==> config.mk <==
export PLATFORM = ihp-sg13g2
export DESIGN_NAME = instr_cache_flat
export DESIGN_NICKNAME = d
export VERILOG_FILES = /design/src/rtl/instr_cache_pkg.sv /design/src/rtl/instr_cache_if.sv /design/src/rtl/instr_cache_array.sv /design/src/rtl/instr_cache.sv /design/src/flat_wrapper.sv
export SDC_FILE = /design/constraint.sdc
export NUM_CORES = 1
export LEC_CHECK = 0
export ABC_AREA = 1
export BUFFER_PORTS_ARGS = -buffer_cell sg13g2_buf_4
export CORE_UTILIZATION = 32
export CTS_CLUSTER_DIAMETER = 200
export DETAILED_ROUTE_END_ITERATION = 7
export GPL_TIMING_DRIVEN = 0
export SLEW_MARGIN = 10
export SYNTH_ARGS = -nofsm -noshare
export SYNTH_HDL_FRONTEND = slang
export SYNTH_HIERARCHICAL = 1
export SYNTH_SLANG_ARGS = --single-unit
==> constraint.sdc <==
create_clock -name clk -period 1.8 [get_ports clk]
set_input_delay 0.09 -clock clk [delete_from_list [all_inputs] [get_ports clk]]
set_output_delay 0.09 -clock clk [all_outputs]
set_load 0.05 [all_outputs]
==> src/rtl/instr_cache_pkg.sv <==
// Shared types and helpers for the direct-mapped instruction cache.
package instr_cache_pkg;

  typedef enum logic {
    IDLE,
    REFILL
  } state_t;

  // Index width for a power-of-two set count.
  function automatic int unsigned idx_bits(input int unsigned sets);
    return $clog2(sets);
  endfunction

endpackage

==> src/rtl/instr_cache_if.sv <==
// Fetch-side and backing-memory signals of the instruction cache.
interface instr_cache_if #(
  parameter int unsigned ADDRESS_WIDTH     = 32,
  parameter int unsigned INSTRUCTION_WIDTH = 32,
  parameter int unsigned CNT_WIDTH         = 16
);
  logic                         req;
  logic [ADDRESS_WIDTH-1:0]     A;
  logic                         flush;
  logic [INSTRUCTION_WIDTH-1:0] RD;
  logic                         hit;
  logic                         stall;
  logic                         misalign;
  logic                         mem_req;
  logic [ADDRESS_WIDTH-1:0]     mem_addr;
  logic                         mem_ready;
  logic [INSTRUCTION_WIDTH-1:0] mem_rdata;
  logic [CNT_WIDTH-1:0]         hit_count;
  logic [CNT_WIDTH-1:0]         miss_count;

  // Fetch stage plus backing memory, as seen from outside the cache.
  modport master (
    output req, A, flush, mem_ready, mem_rdata,
    input  RD, hit, stall, misalign, mem_req, mem_addr, hit_count, miss_count
  );

  modport slave (
    input  req, A, flush, mem_ready, mem_rdata,
    output RD, hit, stall, misalign, mem_req, mem_addr, hit_count, miss_count
  );
endinterface

==> src/rtl/instr_cache_array.sv <==
// Line storage: asynchronous read, synchronous write, single-cycle clear of all valid bits.
module icache_array
  import instr_cache_pkg::*;
#(
  parameter int unsigned SETS       = 16,
  parameter int unsigned IDX_WIDTH  = 4,
  parameter int unsigned TAG_WIDTH  = 26,
  parameter int unsigned DATA_WIDTH = 32
) (
  input  logic                  clk,
  input  logic                  rst_n,
  input  logic [IDX_WIDTH-1:0]  rd_idx,
  output logic                  rd_valid,
  output logic [TAG_WIDTH-1:0]  rd_tag,
  output logic [DATA_WIDTH-1:0] rd_data,
  input  logic                  clear,
  input  logic                  we,
  input  logic [IDX_WIDTH-1:0]  wr_idx,
  input  logic [TAG_WIDTH-1:0]  wr_tag,
  input  logic [DATA_WIDTH-1:0] wr_data
);

  typedef struct packed {
    logic                  valid;
    logic [TAG_WIDTH-1:0]  tag;
    logic [DATA_WIDTH-1:0] data;
  } line_t;

  line_t lines_q [SETS];
  line_t lines_d [SETS];

  // Clear is applied after the write so a flush always wins.
  always_comb begin
    lines_d = lines_q;
    if (we) begin
      lines_d[wr_idx] = '{valid: 1'b1, tag: wr_tag, data: wr_data};
    end
    if (clear) begin
      for (int unsigned i = 0; i < SETS; i++) begin
        lines_d[i].valid = 1'b0;
      end
    end
  end

  always_ff @(posedge clk or negedge rst_n) begin
    if (!rst_n) begin
      lines_q <= '{default: '0};
    end else begin
      lines_q <= lines_d;
    end
  end

  always_comb begin
    rd_valid = lines_q[rd_idx].valid;
    rd_tag   = lines_q[rd_idx].tag;
    rd_data  = lines_q[rd_idx].data;
  end

endmodule

==> src/rtl/instr_cache.sv <==
// Direct-mapped instruction cache: combinational hit path, single-word refill FSM,
// flush with in-flight discard, and saturating hit/miss counters.
module instr_cache
  import instr_cache_pkg::*;
#(
  parameter int unsigned ADDRESS_WIDTH     = 32,
  parameter int unsigned INSTRUCTION_WIDTH = 32,
  parameter int unsigned SETS              = 16,
  parameter int unsigned CNT_WIDTH         = 16
) (
  input  logic          clk,
  input  logic          rst_n,
  instr_cache_if.slave  bus
);

  localparam int unsigned IDX   = idx_bits(SETS);
  localparam int unsigned TAG_W = ADDRESS_WIDTH - IDX - 2;

  state_t                   state_q, state_d;
  logic [ADDRESS_WIDTH-1:0] miss_addr_q, miss_addr_d;
  logic                     mem_req_q, mem_req_d;
  logic                     discard_q, discard_d;
  logic [CNT_WIDTH-1:0]     hit_cnt_q, hit_cnt_d;
  logic [CNT_WIDTH-1:0]     miss_cnt_q, miss_cnt_d;

  logic [IDX-1:0]               idx;
  logic [TAG_W-1:0]             tag;
  logic                         line_valid;
  logic [TAG_W-1:0]             line_tag;
  logic [INSTRUCTION_WIDTH-1:0] line_data;
  logic                         misalign;
  logic                         lookup_hit;
  logic                         miss;
  logic                         install;

  assign idx = bus.A[IDX+1:2];
  assign tag = bus.A[ADDRESS_WIDTH-1:IDX+2];

  icache_array #(
    .SETS       (SETS),
    .IDX_WIDTH  (IDX),
    .TAG_WIDTH  (TAG_W),
    .DATA_WIDTH (INSTRUCTION_WIDTH)
  ) u_array (
    .clk      (clk),
    .rst_n    (rst_n),
    .rd_idx   (idx),
    .rd_valid (line_valid),
    .rd_tag   (line_tag),
    .rd_data  (line_data),
    .clear    (bus.flush),
    .we       (install),
    .wr_idx   (miss_addr_q[IDX+1:2]),
    .wr_tag   (miss_addr_q[ADDRESS_WIDTH-1:IDX+2]),
    .wr_data  (bus.mem_rdata)
  );

  always_ff @(posedge clk or negedge rst_n) begin
    if (!rst_n) begin
      state_q     <= IDLE;
      miss_addr_q <= '0;
      mem_req_q   <= 1'b0;
      discard_q   <= 1'b0;
      hit_cnt_q   <= '0;
      miss_cnt_q  <= '0;
    end else begin
      state_q     <= state_d;
      miss_addr_q <= miss_addr_d;
      mem_req_q   <= mem_req_d;
      discard_q   <= discard_d;
      hit_cnt_q   <= hit_cnt_d;
      miss_cnt_q  <= miss_cnt_d;
    end
  end

  always_comb begin
    state_d     = state_q;
    miss_addr_d = miss_addr_q;
    mem_req_d   = mem_req_q;
    discard_d   = discard_q;
    hit_cnt_d   = hit_cnt_q;
    miss_cnt_d  = miss_cnt_q;
    unique case (state_q)
      IDLE: begin
        if (lookup_hit && (hit_cnt_q != '1)) begin
          hit_cnt_d = hit_cnt_q + CNT_WIDTH'(1);
        end
        // A flush in the same cycle suppresses the refill; fetch retries and misses again.
        if (miss && !bus.flush) begin
          state_d     = REFILL;
          miss_addr_d = {bus.A[ADDRESS_WIDTH-1:2], 2'b00};
          mem_req_d   = 1'b1;
          discard_d   = 1'b0;
          if (miss_cnt_q != '1) begin
            miss_cnt_d = miss_cnt_q + CNT_WIDTH'(1);
          end
        end
      end
      REFILL: begin
        if (bus.mem_ready) begin
          state_d   = IDLE;
          mem_req_d = 1'b0;
          discard_d = 1'b0;
        end else if (bus.flush) begin
          discard_d = 1'b1;
        end
      end
      default: state_d = IDLE;
    endcase
  end

  always_comb begin
    misalign   = bus.req & (bus.A[1:0] != 2'b00);
    lookup_hit = bus.req & ~misalign & line_valid & (line_tag == tag);
    miss       = (state_q == IDLE) & bus.req & ~misalign & ~lookup_hit;
    install    = (state_q == REFILL) & bus.mem_ready & ~discard_q & ~bus.flush;

    bus.hit        = lookup_hit;
    bus.RD         = lookup_hit ? line_data : '0;
    bus.misalign   = misalign;
    bus.stall      = (state_q == REFILL) | (bus.req & ~misalign & ~lookup_hit);
    bus.mem_req    = mem_req_q;
    bus.mem_addr   = miss_addr_q;
    bus.hit_count  = hit_cnt_q;
    bus.miss_count = miss_cnt_q;
  end

endmodule
==> src/flat_wrapper.sv <==
// flat-port wrapper written by rule: the top's interface ports become plain ports
module instr_cache_flat import instr_cache_pkg::*;
#(
  parameter int unsigned ADDRESS_WIDTH     = 32,
  parameter int unsigned INSTRUCTION_WIDTH = 32,
  parameter int unsigned SETS              = 16,
  parameter int unsigned CNT_WIDTH         = 16
)
  (clk, rst_n, bus_req, bus_A, bus_flush, bus_mem_ready, bus_mem_rdata, bus_RD, bus_hit, bus_stall, bus_misalign, bus_mem_req, bus_mem_addr, bus_hit_count, bus_miss_count);
  instr_cache_if #(.ADDRESS_WIDTH(ADDRESS_WIDTH), .INSTRUCTION_WIDTH(INSTRUCTION_WIDTH), .CNT_WIDTH(CNT_WIDTH)) bus_i ();
  input  logic clk;
  input  logic rst_n;
  input wire logic [$bits(bus_i.req)-1:0] bus_req;
  input wire logic [$bits(bus_i.A)-1:0] bus_A;
  input wire logic [$bits(bus_i.flush)-1:0] bus_flush;
  input wire logic [$bits(bus_i.mem_ready)-1:0] bus_mem_ready;
  input wire logic [$bits(bus_i.mem_rdata)-1:0] bus_mem_rdata;
  output wire logic [$bits(bus_i.RD)-1:0] bus_RD;
  output wire logic [$bits(bus_i.hit)-1:0] bus_hit;
  output wire logic [$bits(bus_i.stall)-1:0] bus_stall;
  output wire logic [$bits(bus_i.misalign)-1:0] bus_misalign;
  output wire logic [$bits(bus_i.mem_req)-1:0] bus_mem_req;
  output wire logic [$bits(bus_i.mem_addr)-1:0] bus_mem_addr;
  output wire logic [$bits(bus_i.hit_count)-1:0] bus_hit_count;
  output wire logic [$bits(bus_i.miss_count)-1:0] bus_miss_count;
  assign bus_i.req = bus_req;
  assign bus_i.A = bus_A;
  assign bus_i.flush = bus_flush;
  assign bus_i.mem_ready = bus_mem_ready;
  assign bus_i.mem_rdata = bus_mem_rdata;
  assign bus_RD = bus_i.RD;
  assign bus_hit = bus_i.hit;
  assign bus_stall = bus_i.stall;
  assign bus_misalign = bus_i.misalign;
  assign bus_mem_req = bus_i.mem_req;
  assign bus_mem_addr = bus_i.mem_addr;
  assign bus_hit_count = bus_i.hit_count;
  assign bus_miss_count = bus_i.miss_count;
  instr_cache #(.ADDRESS_WIDTH(ADDRESS_WIDTH), .INSTRUCTION_WIDTH(INSTRUCTION_WIDTH), .SETS(SETS), .CNT_WIDTH(CNT_WIDTH)) u_core (.clk(clk), .rst_n(rst_n), .bus(bus_i));
endmodule
==> run metrics <==
status=finished, violations left; failing checks=max-fanout violations, negative setup slack; min Tclk post-route=2.76 ns; fin crit share=154%; Die Y=~600 um; ratio of cells with drive above 1 in the final layout=22.0%; GRT Overall Usage=between 10% and 20%; Finish-stage setup viols=99; pin count of the biggest net entering global routing=17; delay-heaviest family, CP=buffers and inverters; Cell Pwr Density=just over 500 nW/um^2; multi-input logic area=36300 um^2; RSZ-0062 raised after global routing=true; total placed cells including tap cells=6883; Final Hold Fails=0; CTS tree=built; share of the synthesized area in the top cell type=50.0%; clock sinks=1009; Setup CP Type=in2reg; fin cells=slightly above 7000; FP Rows=146; Worst Setup Slack, final=-0.964 ns; die width=591 um; Ports=169; CP required=2.07 ns; Rel. slew slack=~74%; Final ANT Viol Nets=0; Metal4 WL=roughly 53000 um; max incr delay on CP=0.29 ns; Fill cells=18600; Synth Area per Inst=~16 um^2; Worst Tran Pin Value=between 0.6 and 0.7 ns; initial core utilization=32.3%; Synth Warn #=5; Cell variety after synth=32; wire length on Metal2=around 150000 um; Slowest-stage cell, CP=buf_1; Placeable Area=306000 um^2; Seq cells post-synth=1009; FF-to-FF setup slack=-0.91 ns; vias in the first global route=between 40000 and 50000; Vias/cell=7.37; IR drop worst, VDD=approximately 19 mV; CP endpoint kind=flop; Min-Delay Path Class=in2reg; drt total wl=between 300000 and 400000 um; sequential cell area=49400 um^2; skew final=0.0213 ns; Slew Limit Fails=0; Port-buffer cells=166; total gr overflow=0; # DRC=0; worst skew pair latency=0.43 ns; routed vias=53100; max-fanout violation count=2; Top Metal Used=Metal5; drt wl/cell=53.2 um; Mapped Cells=6089; Most Frequent Cell on Critical Path=buf_1; Startpoint Class=input port; CTS Buffer Depth=4; Die Area=349000 um^2; fin area=120000 um^2; max-cap viol count=0; maximum clock rate=~360 MHz; H-tree Lvls=5; tap cell count=0; register area share after synthesis=50.0%; Area Growth Syn to Fin=21.7%; placed cell area=106000 um^2; global-route wire length before repair=between 500000 and 600000 um; post-synthesis instance area=about 99000 um^2; RD Place Congestion=0.524; Synth area leader=dfrbpq_1; crit path DAT=3.03 ns; routed wl Metal3=168000 um; DRT iter0 DRCs=6082; Pleak=around 13 uW; CP Buf/Inv Count=18; Area contributors post-synth=dfrbpq_1 (50%), nand2_1 (10%), o21ai_1 (7.5%), nand3_1 (5.8%), buf_16 (4.7%); WHS=approximately 0.17 ns; HPWL Detailed=slightly below 300000 um; Num CTS Buffers=176; Overall Power=slightly above 60000 uW; drt pass-1 iters=5; NumNets Final=slightly above 7000; antenna violations before repair=4; CTS clock-pin slew for the worst setup and hold paths=about 0.030 ns; CP Max Fanout=8; Top FF cell, synth=dfrbpq_1; CTS root buffer=buf_16
[stage by stage]
step | setup WS [ns] | util [%] | setup TNS (ns)
4_1_cts | -0.867 | 38.9 | -263.38
3_3_place_gp | -6.03 | 33.1 | -5547.71
3_5_place_dp | -2.64 | 34.6 | -771.36
2_1_floorplan | 0.00825 | - | 0
5_1_grt | -1.06 | 39.3 | -88.59
6_report | -0.964 | 39.3 | -79.89
[cell usage in the layout, fill, tap and decap left out, types with 2 or more instances in the layout]
master and instances:
nand2_1 1321, dfrbpq_1 1003, o21ai_1 823, nand3_1 627, buf_1 466, nand2_2 392
inv_1 373, buf_16 327, buf_8 321, nand2b_1 321, buf_4 300, a21oi_1 270
nor2_1 258, buf_2 136, dlygate4sd3_1 65, and2_2 32, nand4_1 19, nor2_2 19
a21oi_2 17, xnor2_1 10, inv_2 10, nor2b_1 9, nor3_2 9, mux2_1 9
nand3b_1 8, xor2_1 7, antennanp 6, nor2b_2 6, dfrbpq_2 6, nor3_1 5
nor4_1 4, a22oi_1 4, nor4_2 3, and2_1 3, nand2b_2 2, inv_4 2
tielo 2
[worst register-to-register path, delay by kind of cell (launching register included)]
kind                   cells  stage delay [ns]
AND/OR/NAND/NOR           12             1.16
flip-flops                 1             0.17
buffers and inverters     15             1.10
AO/OA/AOI/OAI              1             0.11
[cells in the mapped netlist, types with 6 or more instances]
library cell / instances
dfrbpq_1: 1009
nor3_2: 6
nor2_1: 274
inv_1: 377
buf_8: 189
nand3b_1: 8
nor4_1: 7
xnor2_1: 10
nand2_2: 347
inv_2: 6
nand4_1: 19
xor2_1: 7
nand2_1: 1366
buf_16: 102
nand2b_1: 323
and2_1: 35
mux2_1: 9
nor2b_2: 6
buf_2: 49
o21ai_1: 823
buf_4: 90
a21oi_1: 287
nor2b_1: 9
buf_1: 84
nor3_1: 8
nand3_1: 627
[timing repair]
action	CTS	global route
setup endpoints to repair	1043	990
hold buffers	65	0
setup buffers	69	28
endpoints found under the hold margin	243	0
resized for setup	591	242
pin swaps	48	61
[worst paths after layout]
path / depth (start not counted) / start / endpoint
setup / recovery: 29 / bus_A[5] / u_core/discard_q
hold / removal: 7 / bus_A[22] / u_core/bus.hit_count[12]
setup reg to reg: 28 / u_core/u_array/lines_q[745] / u_core/discard_q
hold reg to reg: 2 / u_core/u_array/lines_q[189] / u_core/u_array/lines_q[189]
max in group asynchronous: 7 / rst_n / u_core/u_array/lines_q[8]
min in group asynchronous: 3 / rst_n / u_core/u_array/lines_q[337]
[logic make-up (layout without fill, tap and decap cells)]
| group | after synthesis | count (layout) | share of synthesized area, % |
|---|---|---|---|
| AO/OA/AOI/OAI | 1115 | 1115 | 10.2 |
| XOR/XNOR | 17 | 17 | 0.249 |
| buffers and inverters | 899 | 2001 | 13.7 |
| flip-flops | 1009 | 1009 | 50.0 |
| multiplexers | 9 | 9 | 0.165 |
| other | 1 | 8 | 0.00734 |
| AND/OR/NAND/NOR | 3039 | 3039 | 25.7 |
[area by class of cell]
cell class / instances / area share [%]
Inverter: 385 / 1.77
Clock buffer: 178 / 6.71
Antenna cell: 6 / 0.0271
Buffer: 512 / 10.3
Timing Repair Buffer: 925 / 9.93
Tie cell: 2 / 0.0121
Sequential cell: 1009 / 41.1
Multi-Input combinational cell: 4180 / 30.2
Clock inverter: 1 / 0.00452
[registers in the layout, summed over array words and instances, names as in the netlist]
signal and count:
u_core/discard_q 1, u_core/state_q 1, u_core/bus.hit_count 16, u_core/u_array/lines_q 944
u_core/bus.mem_addr 30, u_core/bus.mem_req 1, u_core/bus.miss_count 16
[where the power goes]
group / total (uW) / switching, uW / internal, uW
clock: 21900 / 7520 / 14400
sequential: 33600 / 883 / 32700
combinational: 6760 / 4250 / 2510
total: 62300 / 12700 / 49700
[metal layers]
layer,vias up,global-route usage (%)
Metal1,22700,-
Metal2,25800,28.7
Metal3,4099,21.8
Metal4,430,3.89
Metal5,-,0.890
Note: power is estimated with default switching activity, not from simulation.
